===== src/rtl/up_bus_arb_if.sv =====
// Bundle between the requesters, the up_bus_arb arbiter and the downstream local bus.
// The master modport is the arbiter's view. The slave modport is the environment's view.
interface up_bus_arb_if #(
  parameter int NREQ   = 2,
  parameter int G_CPUA = 30,
  parameter int G_CPUW = 32
);
  logic [NREQ-1:0]        req_upen;
  logic [NREQ-1:0]        req_rnw;
  logic [NREQ*G_CPUA-1:0] req_upa;
  logic [NREQ*G_CPUW-1:0] req_updi;
  logic [G_CPUW-1:0]      req_updo;
  logic [NREQ-1:0]        req_uprdy;
  logic [NREQ-1:0]        req_uperr;
  logic [G_CPUA-1:0]      upa;
  logic [G_CPUW-1:0]      updi;
  logic                   upen;
  logic                   upws;
  logic                   uprs;
  logic [G_CPUW-1:0]      updo;
  logic                   uprdy;
  logic [NREQ-1:0]        gnt;

  modport master (
    input  req_upen, req_rnw, req_upa, req_updi, updo, uprdy,
    output req_updo, req_uprdy, req_uperr, upa, updi, upen, upws, uprs, gnt
  );

  modport slave (
    output req_upen, req_rnw, req_upa, req_updi, updo, uprdy,
    input  req_updo, req_uprdy, req_uperr, upa, updi, upen, upws, uprs, gnt
  );
endinterface


===== src/rtl/up_bus_arb.sv =====
// Round-robin arbiter that lets NREQ requesters share one local bus.
// A transaction that the bus does not complete is ended by a timeout, and the requester gets an error.
module up_bus_arb #(
  parameter int                NREQ      = 2,
  parameter int                G_CPUA    = 30,
  parameter int                G_CPUW    = 32,
  parameter int                TOUT_W    = 8,
  parameter logic [G_CPUW-1:0] TIMEOUT_D = 32'hCAFE_CAFE
) (
  input logic          clk,
  input logic          rst_n,
  up_bus_arb_if.master bus
);
  localparam int IW = (NREQ > 1) ? $clog2(NREQ) : 1;
  localparam logic [TOUT_W-1:0] TCNT_ONE  = {{(TOUT_W-1){1'b0}}, 1'b1};
  localparam logic [TOUT_W-1:0] TCNT_LAST = {TOUT_W{1'b1}};

  typedef enum logic [1:0] {
    S_IDLE    = 2'd0,
    S_ACCESS  = 2'd1,
    S_RELEASE = 2'd2
  } state_t;

  state_t            r_state;
  state_t            w_state_nxt;
  logic [IW-1:0]     r_last;
  logic [IW-1:0]     r_gidx;
  logic [IW-1:0]     w_win;
  logic              w_any;
  logic              w_grant;
  logic              w_done;
  logic              w_tout;
  logic [TOUT_W-1:0] r_tcnt;
  logic              r_upen;
  logic              r_upws;
  logic              r_uprs;
  logic [NREQ-1:0]   r_gnt;
  logic [NREQ-1:0]   r_req_uprdy;
  logic [NREQ-1:0]   r_req_uperr;
  logic [G_CPUW-1:0] r_req_updo;

  function automatic logic [NREQ-1:0] onehot(input logic [IW-1:0] idx);
    onehot = {{(NREQ-1){1'b0}}, 1'b1} << idx;
  endfunction

  // Round-robin search: walk downward so that the nearest offset after r_last is assigned last and wins
  always_comb begin
    int k;
    w_any = 1'b0;
    w_win = r_last;
    for (int s = NREQ; s >= 1; s--) begin
      k     = (int'(r_last) + s) % NREQ;
      w_win = bus.req_upen[IW'(k)] ? IW'(k) : w_win;
      w_any = w_any | bus.req_upen[IW'(k)];
    end
  end

  // Next-state logic; a downstream ready takes priority over a timeout in the same cycle
  always_comb begin
    w_state_nxt = r_state;
    w_grant     = 1'b0;
    w_done      = 1'b0;
    w_tout      = 1'b0;
    case (r_state)
      S_IDLE: begin
        if (w_any) begin
          w_state_nxt = S_ACCESS;
          w_grant     = 1'b1;
        end else begin
          w_state_nxt = S_IDLE;
        end
      end
      S_ACCESS: begin
        if (bus.uprdy) begin
          w_state_nxt = S_RELEASE;
          w_done      = 1'b1;
        end else if (r_tcnt == TCNT_LAST) begin
          w_state_nxt = S_RELEASE;
          w_done      = 1'b1;
          w_tout      = 1'b1;
        end else begin
          w_state_nxt = S_ACCESS;
        end
      end
      S_RELEASE: w_state_nxt = S_IDLE;
      default:   w_state_nxt = S_IDLE;
    endcase
  end

  // State register
  always_ff @(posedge clk) begin
    if (!rst_n) begin
      r_state <= S_IDLE;
    end else begin
      r_state <= w_state_nxt;
    end
  end

  // Grant bookkeeping, timeout counter and registered bus/requester outputs
  always_ff @(posedge clk) begin
    if (!rst_n) begin
      r_last      <= IW'(NREQ - 1);
      r_gidx      <= {IW{1'b0}};
      r_tcnt      <= {TOUT_W{1'b0}};
      r_upen      <= 1'b0;
      r_upws      <= 1'b0;
      r_uprs      <= 1'b0;
      r_gnt       <= {NREQ{1'b0}};
      r_req_uprdy <= {NREQ{1'b0}};
      r_req_uperr <= {NREQ{1'b0}};
      r_req_updo  <= {G_CPUW{1'b0}};
    end else begin
      r_upws      <= 1'b0;
      r_uprs      <= 1'b0;
      r_req_uprdy <= {NREQ{1'b0}};
      r_req_uperr <= {NREQ{1'b0}};
      if (w_grant) begin
        r_last <= w_win;
        r_gidx <= w_win;
        r_gnt  <= onehot(w_win);
        r_upen <= 1'b1;
        r_upws <= ~bus.req_rnw[w_win];
        r_uprs <= bus.req_rnw[w_win];
        r_tcnt <= {TOUT_W{1'b0}};
      end else if (w_done) begin
        r_upen      <= 1'b0;
        r_gnt       <= {NREQ{1'b0}};
        r_req_uprdy <= onehot(r_gidx);
        r_req_uperr <= w_tout ? onehot(r_gidx) : {NREQ{1'b0}};
        r_req_updo  <= w_tout ? TIMEOUT_D : bus.updo;
      end else if (r_state == S_ACCESS) begin
        r_tcnt <= r_tcnt + TCNT_ONE;
      end else begin
        r_tcnt <= r_tcnt;
      end
    end
  end

  assign bus.upen      = r_upen;
  assign bus.upws      = r_upws;
  assign bus.uprs      = r_uprs;
  assign bus.gnt       = r_gnt;
  assign bus.req_uprdy = r_req_uprdy;
  assign bus.req_uperr = r_req_uperr;
  assign bus.req_updo  = r_req_updo;
  assign bus.upa       = bus.req_upa[int'(r_gidx)*G_CPUA +: G_CPUA];
  assign bus.updi      = bus.req_updi[int'(r_gidx)*G_CPUW +: G_CPUW];
endmodule

===== src/flat_wrapper.sv =====
// flat-port wrapper written by rule: the top's interface ports become plain ports
module up_bus_arb_flat 
#(
  parameter int                NREQ      = 2,
  parameter int                G_CPUA    = 30,
  parameter int                G_CPUW    = 32,
  parameter int                TOUT_W    = 8,
  parameter logic [G_CPUW-1:0] TIMEOUT_D = 32'hCAFE_CAFE
)
  (clk, rst_n, bus_req_upen, bus_req_rnw, bus_req_upa, bus_req_updi, bus_updo, bus_uprdy, bus_req_updo, bus_req_uprdy, bus_req_uperr, bus_upa, bus_updi, bus_upen, bus_upws, bus_uprs, bus_gnt);
  up_bus_arb_if #(.NREQ(NREQ), .G_CPUA(G_CPUA), .G_CPUW(G_CPUW)) bus_i ();
  input logic clk;
  input logic rst_n;
  input wire logic [$bits(bus_i.req_upen)-1:0] bus_req_upen;
  input wire logic [$bits(bus_i.req_rnw)-1:0] bus_req_rnw;
  input wire logic [$bits(bus_i.req_upa)-1:0] bus_req_upa;
  input wire logic [$bits(bus_i.req_updi)-1:0] bus_req_updi;
  input wire logic [$bits(bus_i.updo)-1:0] bus_updo;
  input wire logic [$bits(bus_i.uprdy)-1:0] bus_uprdy;
  output wire logic [$bits(bus_i.req_updo)-1:0] bus_req_updo;
  output wire logic [$bits(bus_i.req_uprdy)-1:0] bus_req_uprdy;
  output wire logic [$bits(bus_i.req_uperr)-1:0] bus_req_uperr;
  output wire logic [$bits(bus_i.upa)-1:0] bus_upa;
  output wire logic [$bits(bus_i.updi)-1:0] bus_updi;
  output wire logic [$bits(bus_i.upen)-1:0] bus_upen;
  output wire logic [$bits(bus_i.upws)-1:0] bus_upws;
  output wire logic [$bits(bus_i.uprs)-1:0] bus_uprs;
  output wire logic [$bits(bus_i.gnt)-1:0] bus_gnt;
  assign bus_i.req_upen = bus_req_upen;
  assign bus_i.req_rnw = bus_req_rnw;
  assign bus_i.req_upa = bus_req_upa;
  assign bus_i.req_updi = bus_req_updi;
  assign bus_i.updo = bus_updo;
  assign bus_i.uprdy = bus_uprdy;
  assign bus_req_updo = bus_i.req_updo;
  assign bus_req_uprdy = bus_i.req_uprdy;
  assign bus_req_uperr = bus_i.req_uperr;
  assign bus_upa = bus_i.upa;
  assign bus_updi = bus_i.updi;
  assign bus_upen = bus_i.upen;
  assign bus_upws = bus_i.upws;
  assign bus_uprs = bus_i.uprs;
  assign bus_gnt = bus_i.gnt;
  up_bus_arb #(.NREQ(NREQ), .G_CPUA(G_CPUA), .G_CPUW(G_CPUW), .TOUT_W(TOUT_W), .TIMEOUT_D(TIMEOUT_D)) u_core (.clk(clk), .rst_n(rst_n), .bus(bus_i));
endmodule

===== config.mk =====
export PLATFORM = asap7
export DESIGN_NAME = up_bus_arb_flat
export DESIGN_NICKNAME = d
export VERILOG_FILES = /design/src/rtl/up_bus_arb_if.sv /design/src/rtl/up_bus_arb.sv /design/src/flat_wrapper.sv
export SDC_FILE = /design/constraint.sdc
export NUM_CORES = 1
export LEC_CHECK = 0
export ABC_AREA = 1
export BUFFER_PORTS_ARGS = -buffer_cell BUFx2_ASAP7_75t_R
export CAP_MARGIN = 25
export CORE_MARGIN = 1
export CORE_UTILIZATION = 47
export CORNER = WC
export CTS_BUF_LIST = BUFx8_ASAP7_75t_R
export DETAILED_ROUTE_END_ITERATION = 6
export HOLD_SLACK_MARGIN = 6.0
export PLACE_DENSITY = 0.89
export SLEW_MARGIN = 40
export SYNTH_ARGS = -nofsm -noshare
export SYNTH_HDL_FRONTEND = slang
export SYNTH_SLANG_ARGS = --single-unit

===== constraint.sdc =====
# times in ps, capacitances in fF
create_clock -name clk -period 1220 [get_ports clk]
set_input_delay 183 -clock clk [delete_from_list [all_inputs] [get_ports clk]]
set_output_delay 183 -clock clk [all_outputs]
set_load 5 [all_outputs]

### Word level (Yosys, flattened, before mapping)

Cells that the tools add are included.

* mux-type cells: 24
* multiply operators: 1
* order comparisons: 3
* bitwise logic cells: 6
* $add $sub $neg: 3
* reduce and logical (&&, ||, !) cells: 8
* shifts and indexed selects: 4
* eq/ne operators: 2

Operator list (count)
* $shiftx A64 B7 Y32: 1
* $shiftx A60 B32 Y30: 1
* $mux W32: 1
* $mux W1: 18
* $add A8 B1 Y8 const B: 1
* $eq A8 B8 Y1 const B: 1
* $mux W2: 4
* $lt A1 B3 Y1 const B: 2
* $reduce_and A2 Y1: 3
* $mul A1 B4 Y5 const B: 1
* $not A1 Y1: 5
* $pmux W2 S2: 1
* $reduce_or A4 Y1: 1
* $shl A1 B1 Y2 const A: 2
* $reduce_or A3 Y1: 1
* $add A1 B1 Y1 const B: 2
* $eq A2 B1 Y1 const B: 1
* $logic_not A2 Y1: 1
* $lt A1 B2 Y1 const B: 1
* $reduce_bool A2 Y1: 1
* $reduce_or A2 Y1: 1
* $or A1 B1 Y1: 1

* input bits: 163
* bits in registers: 53
* word-level logic and storage cells: 62
* output and inout port bits: 103

### Logic depth before layout (Yosys ltp)

Gate-level depths: netlist of run 1.

* word-level depth: 9
* depth in mapped cells: 7
* gate-level depth less buffers: 6

### Worst setup path after synthesis of run 1

OpenSTA, ideal clock, no wires.

* path kind: input to output
* from: in bus_req_updi[23]
* to: out bus_updi[23]
* data required time: 1037.0 ps
* arrival time: 263.0 ps
* slack: 774.0 ps
* path buffers: 0
* cell stages on the path: 2
* path through: AND2x2 > AO21x1

* word-level cells in the longest chain between the ends: 1

RTL lines
* start, declared: line flat_wrapper.sv:17 `input wire logic [$bits(bus_i.req_updi)-1:0] bus_req_updi;`
* $shiftx A64 B7 Y32: line up_bus_arb.sv:147 `assign bus.updi = bus.req_updi[int'(r_gidx)*G_CPUW +: G_CPUW];`
* end, declared: line flat_wrapper.sv:24 `output wire logic [$bits(bus_i.updi)-1:0] bus_updi;`

No other way between the ends.

### Final worst setup path of run 1

* from: reg u_core.r_gidx
* to: out bus_upa[17]

* word-level cells in the longest chain between the ends: 2

RTL lines
* start, declared: line up_bus_arb.sv:27 `logic [IW-1:0] r_gidx;`
* start signal, assigned: line up_bus_arb.sv:103 `r_gidx <= {IW{1'b0}};`
* start signal, assigned: line up_bus_arb.sv:119 `r_gidx <= w_win;`
* $mul A1 B4 Y5: line up_bus_arb.sv:146 `assign bus.upa = bus.req_upa[int'(r_gidx)*G_CPUA +: G_CPUA];`
* $shiftx A60 B32 Y30: line up_bus_arb.sv:146
* end, declared: line flat_wrapper.sv:23 `output wire logic [$bits(bus_i.upa)-1:0] bus_upa;`

No other way between the ends.

==> results.md, run 1 <==
- M3 wire length: between 600 and 700 µm
- Core ar.: 95.5 µm²
- Final setup violation count: 0
- Fraction of registers with async set/reset: 0
- Die height: between 10 and 15 µm
- Detailed-route via count: 4326
- Worst EP arrival: 438 ps
- Final nets: 816
- VDD IR max: 0.648 mV
- Post-Syn Area: 45.8 µm²
- Routed M4 length: 229 µm
- # hold bufs at CTS: 0
- Die Wd: roughly 12 µm
- XOR/XNOR Fraction of Synth Area: 0.0245
- Post-synth top flop: DFFHQNx1
- Combinational family with the most area after synthesis: compound AO/OA/AOI/OAI gates
- Port buffer count: about 260
- Clk sink count: 53
- WP buf/inv: 2
- H-tree levels: 2
- Post-synth top area cell: DFFHQNx1
- GRT overflow: 0
- Unrepaired setup endpoints after global routing: no
- Initial DRC Count: just under 70
- CP max FO: 59
- Cell family with most CP delay: buffers and inverters
- CTS tree: built
- Largest net degree at the start of global routing: 66
- Cells after Synth: 404
- Max Cap Viol: 0
- NetSw: 0.0000366 W
- WL per Instance: 1.92 µm
- Post-CTS Resized: 0
- M2 wire length: 435 µm
- Share of power burned in registers: 0.396
- Deepest clock path buffer count: 2
- Fin Clk Skew: 4.67 ps
- Crit-path max cell delay: 122 ps
- CP Capture Type: output port
- Cell Rows: 36
- DR DRC count: 0
- Yosys warns: 1
- Syn Area/Cell: 0.113 µm²
- Final wirelength: between 1000 and 1500 µm
- Hold Path Class: reg2reg
- CP max stage cell: DFFHQNx2
- Reg clk slew, reported paths: 28 ps
- ANT cells: 0
- Crit-path cells: BUFx3 -> AND2x2 -> AO21x1 -> BUFx2
- # Post-CTS Setup Buffers: 0
- Cell area after layout: 66.5 µm²
- Adder-cell share of the synthesized area: 0
- Worst slew margin: 0.430
- Post-DP Area: 65.4 µm²
- Distinct cells, synth: 20
- Final Hold Fails: 0
- Post-synth top cells: AO21x1, INVx1, AND2x2, DFFHQNx1, OA21x2
- Setup_tns: 0 ps
- #FFs+latches synth: 53
- Worst-Skew Late Latency: between 70 and 80 ps
- Vias in the first global route: 4269
- Area Overhead vs Synth: 45.1%
- Portion of total power attributed to the clock network: 0.222
- Die area: roughly 140 µm²
- Synth top area share: 0.337
- Num CTS Buffers: 5
- Syn Nets: around 570
- IO Pins: 266
- Vias per cell: 5.96
- Static Leak: 836 nW
- Gr usage total: 0.115
- RD Place Congestion: 0.563
- Starting density of the core: 0.480
- CP required: around 1000 ps
- PwrDens: 1680 nW/µm²
- Post-synthesis simple-gate area fraction: 0.230
- Internal Pwr Total: 0.0000745 W
- First-pass GRT wire length: 2050 µm
- Status: finished clean
- Min cycle time layout: 621 ps
- Type of the worst setup path: reg2out
- Root Buffer: BUFx8
- Post-synthesis sequential area ratio: 0.337
- Startpoint types: register
- Logic pwr share: 0.382
- Sw Share: 0.327
- Share of cells above drive strength 1: 0.616
- Hpwl dp: ~1200 µm
- Max-slew violations: 0
- Synth area leaders: DFFHQNx1, AO21x1, AND2x2
- Period utilization: 0.509
- Final ANT Viol Nets: 0
- Least-Margin Pin Slew: 183 ps
- Fill count: ~500
- First-pass iteration count of the detailed router: 2
- Fmax: between 1.5 and 2 GHz
- Post-synthesis compound-gate area fraction: 0.299
- R2R setup slack: 757 ps
-- metrics by stage --
step | worst slack (ps) | total power (W) | hold WS (ps) | instances | util
after floorplan | 774 | 0.0000741 | 74.1 | 404 | -
after global placement | 645 | 0.0000884 | 75.9 | 718 | 0.685
after detailed placement | 653 | 0.0000887 | 76.7 | 718 | 0.685
after CTS | 601 | 0.000113 | 77.6 | 726 | 0.696
after global routing | 586 | 0.000115 | 79.1 | 726 | 0.696
final | 599 | 0.000112 | 77.4 | 726 | 0.696
-- layout by cell type, fill, tap and decap left out, types with 9 or more instances in the layout --
cell      instances
AOI21x1           9
OAI21x1          19
NAND2x1          13
BUFx2           265
AO21x1           67
INVx1            67
OR3x1            10
AND2x2           64
NOR2x1           10
DFFHQNx1         52
OA21x2           45
-- cell type report --
type | count | area, µm² | share of cell area
clock inverters | 3 | 0.219 | 0.00329
clock buffers | 5 | 0.875 | 0.0131
inverters | 68 | 3.06 | 0.0460
flip-flops and latches | 53 | 15.5 | 0.233
multi-input cells | 259 | 25.4 | 0.382
well taps | 72 | 2.10 | 0.0316
repair buffers | 266 | 19.4 | 0.292
-- routing by layer --
metal  part of all wire  global-route usage
M6                    0                   0
M4                 0.16              0.0552
M3                 0.43               0.235
M2                 0.31               0.224
M5                0.088              0.0476
M7                    0                   0
-- registers in the layout (all words and copies together), names as in the netlist, 2 cells and up --
name / cells
u_core.bus.req_updo: 32
u_core.r_tcnt: 8
u_core.bus.gnt: 2
u_core.bus.req_uperr: 2
u_core.bus.req_uprdy: 2
u_core.r_state: 2
-- worst paths after layout --
kind | from | to | depth (start not counted)
worst max-delay path | u_core.r_gidx | bus_upa[17] | 4
worst min-delay path | u_core.bus.req_updo[29] | u_core.bus.req_updo[29] | 1
worst max register to register | u_core.r_tcnt[0] | u_core.bus.req_updo[23] | 6
worst min register to register | u_core.bus.req_updo[29] | u_core.bus.req_updo[29] | 1
-- power groups by stage --
| stage | logic, W | registers, W | clock network (W) |
|---|---|---|---|
| floorplan | 0.0000285 | 0.0000456 | 0 |
| global placement | 0.0000426 | 0.0000458 | 0 |
| detailed placement | 0.0000428 | 0.0000458 | 0 |
| CTS | 0.0000430 | 0.0000444 | 0.0000253 |
| global route | 0.0000443 | 0.0000444 | 0.0000265 |
| finish | 0.0000428 | 0.0000444 | 0.0000248 |
-- logic make-up after synthesis --
family	Yosys count
compound gates	140
flops	53
buf+inv	92
xor+xnor	7
simple gates	112
Power figures use the tool's default switching activity.
==> inputs of run 2 (changes only) <==
--- a/config.mk
+++ b/config.mk
@@ -9,12 +9,12 @@
 export BUFFER_PORTS_ARGS = -buffer_cell BUFx2_ASAP7_75t_R
 export CAP_MARGIN = 25
 export CORE_MARGIN = 1
-export CORE_UTILIZATION = 47
+export CORE_UTILIZATION = 39
 export CORNER = WC
 export CTS_BUF_LIST = BUFx8_ASAP7_75t_R
 export DETAILED_ROUTE_END_ITERATION = 6
 export HOLD_SLACK_MARGIN = 6.0
-export PLACE_DENSITY = 0.89
+export PLACE_DENSITY = 0.79
 export SLEW_MARGIN = 40
 export SYNTH_ARGS = -nofsm -noshare
 export SYNTH_HDL_FRONTEND = slang
==> constraint.sdc (replaced) <==
# times in ps, capacitances in fF
create_clock -name clk -period 550 [get_ports clk]
set_input_delay 82.5 -clock clk [delete_from_list [all_inputs] [get_ports clk]]
set_output_delay 82.5 -clock clk [all_outputs]
set_load 5 [all_outputs]
==> run 2 against run 1 <==
  * Die area up 17%
  * Worst hold slack worse by 27 ps
  * Combinational power is 120% higher
  * Final area grew 1.8%
  * Total power is 130% higher
  * Clock skew grew 0.15 ps
  * Sequential cell count did not move
  * Final cell count up 1.5%
  * Clock power grew 150%
  * Critical path depth rose by 1
  * Critical path type unchanged
  * Highest routed layer unchanged
==> results.md, run 2 (synthesis results as in run 1) <==
- Core ar.: 114 µm²
- Share of cells above drive strength 1: 0.621
- Final ANT Viol Nets: 0
- Largest net degree at the start of global routing: 65
- Least-Margin Pin Slew: 176 ps
- Most Used Layer, Global Route: M3
- CP required: 468 ps
- Die area: 165 µm²
- GR Layer Usage M2: 0.200
- Unrepaired setup endpoints after global routing: no
- Hold Path Class: in2reg
- IO Pins: 266
- Post-CTS Resized: 0
- Final wirelength: 1430 µm
- Placement Setup Slack: 117 ps
- Worst slew margin: 0.449
- DR DRC count: 0
- Min cycle time layout: 483 ps
- Gr usage total: 0.100
- RD Place Congestion: about 0.55
- # hold bufs at CTS: 0
- Deepest clock path buffer count: 2
- Status: finished clean
- Vias in the first global route: 4378
- Routed M4 length: 211 µm
- Type of the worst setup path: reg2out
- Root Buffer: BUFx8
- M2 wire length: 484 µm
- Worst-Skew Late Latency: 72 ps
- Fin Clk Skew: 4.82 ps
- PwrDens: 3760 nW/µm²
- Cell Rows: 39
- Worst EP arrival: 400 ps
- Vias per cell: roughly 6
- Final Hold Fails: 0
- VDD IR max: 1.97 mV
- Initial DRC Count: 46
- Max Cap Viol: 0
- Reg clk slew, reported paths: 31 ps
- Fmax: 2.07 GHz
- Period utilization: 0.878
- CP max FO: 29
- M3 wire length: between 600 and 700 µm
- Register area: between 15 and 20 µm²
- Detailed-route via count: 4446
- Die height: ~13 µm
- Final setup violation count: 0
- H-tree levels: 2
- Area occupied by multi-input gates: 25.4 µm²
- Hpwl dp: 1200 µm
- ANT cells: 0
- Fill count: about 630
- First-pass GRT wire length: 2130 µm
- Port buffer count: roughly 260
- First-pass iteration count of the detailed router: 3
- Clk sink count: between 50 and 60
- Num CTS Buffers: 5
- Startpoint types: register
- Most common cell after layout, fill and taps aside: BUFx2
- Max FFs per register: 32
- Die Wd: 12.8 µm
- M4 Usage GRT: 0.0454
- CP Capture Type: output port
- WL per Instance: ~1.9 µm
- Final nets: 821
- M3 Resource Use GR: 0.203
- GRT overflow: 0
- Max-slew violations: 0
- Final WS setup: 67.2 ps
- Most frequent cells in the layout: BUFx2, AO21x1, INVx1
- CTS tree: built
- Starting density of the core: 0.403
- Area Overhead vs Synth: 47.8%
- # Post-CTS Setup Buffers: 0
- Setup_tns: 0 ps
- Static Leak: 856 nW
==> run 2: cell count changes in the layout (fill, tap and decap cells not counted), sizes merged <==
cell | previous run | this run
CKINVDC | 0 | 1
BUF | 271 | 276
INV | 71 | 70
==> run 2: worst paths after layout <==
path                                         startpoint                      end  slack (ps)  depth (start not counted)
worst max register to register        u_core.r_state[1]  u_core.bus.req_updo[30]         115                          6
worst min-delay path                     bus_req_rnw[0]          u_core.bus.upws          51                          3
worst max-delay path                      u_core.r_gidx              bus_updi[0]          67                          5
worst min register to register  u_core.bus.req_updo[29]  u_core.bus.req_updo[29]          76                          1
==> run 2: worst max-delay path, stage by stage (launching register included) <==
cell	delay (ps)
DFFHQNx2	105
BUFx3	51
BUFx12	51
AND2x2	37
AO21x1	33
BUFx2	45
==> run 2: routing by layer <==
metal | part of all wire | vias to the layer above
M3 | 0.44 | 371
M1 | - | 1783
M2 | 0.34 | 2158
M7 | 0 | -
M6 | 0 | 0
M4 | 0.15 | 134
M5 | 0.075 | 0
==> run 2: area by class of cell <==
cell class	count	share of cell area
clock buffers	5	0.0129
clock inverters	3	0.00861
inverters	68	0.0452
multi-input cells	259	0.375
flip-flops and latches	53	0.228
well taps	78	0.0336
repair buffers	271	0.297
==> run 2: where the power goes <==
| part | switching, W | internal [W] | total [W] |
|---|---|---|---|
| logic | 0.0000504 | 0.0000441 | 0.0000952 |
| registers | 0.00000189 | 0.0000959 | 0.0000979 |
| clock network | 0.0000338 | 0.0000281 | 0.0000619 |
| total | 0.0000861 | 0.000168 | 0.000255 |
==> run 2: metrics by stage <==
stage	std cells	total power [W]	hold slack, ps	cell area, µm²	util
after floorplan	404	0.000164	74.1	45.8	-
after global placement	727	0.000195	75.9	65.8	0.579
after detailed placement	729	0.000197	76.3	66.3	0.583
after CTS	737	0.000257	50.1	67.8	0.596
after global routing	737	0.000262	50.2	67.8	0.596
final	737	0.000255	50.7	67.8	0.596
==> inputs of run 3 (changes only) <==
--- a/config.mk
+++ b/config.mk
@@ -14,7 +14,7 @@
 export CTS_BUF_LIST = BUFx8_ASAP7_75t_R
 export DETAILED_ROUTE_END_ITERATION = 6
 export HOLD_SLACK_MARGIN = 6.0
-export PLACE_DENSITY = 0.79
+export PLACE_DENSITY = 0.87
 export SLEW_MARGIN = 40
 export SYNTH_ARGS = -nofsm -noshare
 export SYNTH_HDL_FRONTEND = slang
==> run 3 against run 2 <==
  * Total power grew 0.31%
  * Final cell count grew 0.27%
  * Sequential cell count is the same
==> results.md, run 3 (synthesis results as in run 1) <==
- IO Pins: around 270
- Worst-Skew Late Latency: 71 ps
- Area occupied by multi-input gates: ~25 µm²
- Final nets: 823
- CP Capture Type: output port
- Crit-path max cell delay: approximately 120 ps
- Area Overhead vs Synth: 47.7%
- Port buffer count: 264
- RD Place Congestion: 0.577
- Least-Margin Pin Slew: 165 ps
- CP max stage cell: DFFHQNx2
- Max-slew violations: 0
- Register area: 15.5 µm²
- Most common cell after layout, fill and taps aside: BUFx2
- Final wirelength: 1500 µm
- Initial DRC Count: 43
- Share of cells above drive strength 1: 0.622
- Hpwl dp: 1260 µm
- Fin Clk Skew: 4.17 ps
- Type of the worst setup path: reg2out
- Vias in the first global route: 4430
- Num CTS Buffers: 5
- Min cycle time layout: 506 ps
- Largest net degree at the start of global routing: 59
- Fill count: roughly 610
- Cell Rows: 39
- GRT overflow: 0
- Starting density of the core: 0.403
- Worst EP arrival: 423 ps
- Most frequent cells in the layout: BUFx2, AO21x1, INVx1
- Clk sink count: between 50 and 60
- DR DRC count: 0
- Post-CTS Resized: 0
- Max FFs per register: 32
- Final setup violation count: 0
- # Post-CTS Setup Buffers: 0
- Reg clk slew, reported paths: 29 ps
- # hold bufs at CTS: 0
- Gr usage total: 0.105
- Static Leak: ~870 nW
- CP required: 468 ps
- Max Cap Viol: 0
- Cell area after layout: between 60 and 70 µm²
- ANT cells: 0
- CP max FO: 58
- Die Wd: approximately 13 µm
- Fmax: 1.98 GHz
- PwrDens: 3780 nW/µm²
- Hold Crit Start: bus_req_rnw[0]
- CTS tree: built
- Crit-path cells: BUFx5 -> AND2x2 -> AO21x1 -> BUFx2
- WL per Instance: 2.02 µm
- Die area: around 160 µm²
- RR Startpoint: u_core.r_tcnt[0]
- Die height: 12.8 µm
- H-tree levels: 2
- First-pass iteration count of the detailed router: 3
- Hold Path Class: in2reg
- Worst slew margin: 0.485
- Crit path from: u_core.r_gidx
- Status: finished clean
- Detailed-route via count: 4517
- VDD IR max: about 1.6 mV
- Period utilization: 0.920
- Root Buffer: BUFx8
- Final Hold Fails: 0
- Final ANT Viol Nets: 0
- Post-DP Area: ~66 µm²
- Startpoint types: register
- Vias per cell: 6.11
- Setup_tns: 0 ps
- Core ar.: 114 µm²
- Deepest clock path buffer count: 2
- First-pass GRT wire length: 2220 µm
- Unrepaired setup endpoints after global routing: no
==> run 3: cell types whose count changed in the layout (fill, tap and decap cells not counted) <==
cell	before	now
INVx5	0	1
CKINVDCx6p67	1	0
BUFx12	2	1
INVx3	0	1
INVx6	2	1
BUFx8	5	6
BUFx3	1	2
BUFx5	0	1
INVx4	2	1
BUFx10	0	1
==> run 3: final timing paths <==
check	to	slack, ps	cells past startpoint
max	bus_updi[6]	44	4
min	u_core.bus.upws	52	3
max reg2reg	u_core.r_tcnt[3]	139	7
min reg2reg	u_core.bus.req_updo[13]	76	1
==> run 3: cell type report <==
type                            instances  area share
Timing Repair Buffer                  273       0.299
Inverter                               68      0.0450
Sequential cell                        53       0.228
Multi-Input combinational cell        259       0.375
Clock buffer                            6      0.0155
Tap cell                               78      0.0336
Clock inverter                          2     0.00323
==> run 3: layer usage <==
metal / wire length [µm] / GRT usage / share of wire / vias to the layer above
M7: 0 / 0 / 0 / -
M6: 0 / 0 / 0 / 2
M5: 118 / 0.0457 / 0.079 / 2
M4: 250 / 0.0522 / 0.17 / 134
M3: 668 / 0.208 / 0.45 / 407
M2: 458 / 0.209 / 0.31 / 2185
M1: - / - / - / 1787
==> run 3: power by group <==
group / leakage, nW / total, W / switching [W] / internal (W)
Combinational: 704 / 0.0000961 / 0.0000511 / 0.0000443
Clock: 23.7 / 0.0000616 / 0.0000304 / 0.0000312
Sequential: 139 / 0.0000982 / 0.00000202 / 0.0000960
Total: 868 / 0.000256 / 0.0000835 / 0.000171
==> run 3: worst max-delay path, delay by kind of cell, from the launching register on <==
family,cells,cell delay (ps)
AND/OR/NAND/NOR,1,55
buffers and inverters,2,125
flip-flops,1,122
AO/OA/AOI/OAI,1,36
==> run 3: metrics by stage <==
stage                     setup slack, ps  power [W]  cells  hold slack [ps]   util
after floorplan                       131   0.000164    404             74.1      -
after global placement                129   0.000196    727             75.8  0.579
after detailed placement              127   0.000198    731             76.5  0.584
after CTS                            46.6   0.000257    739             51.0  0.596
after global routing                 28.5   0.000263    739             52.8  0.596
final                                44.1   0.000256    739             52.0  0.596
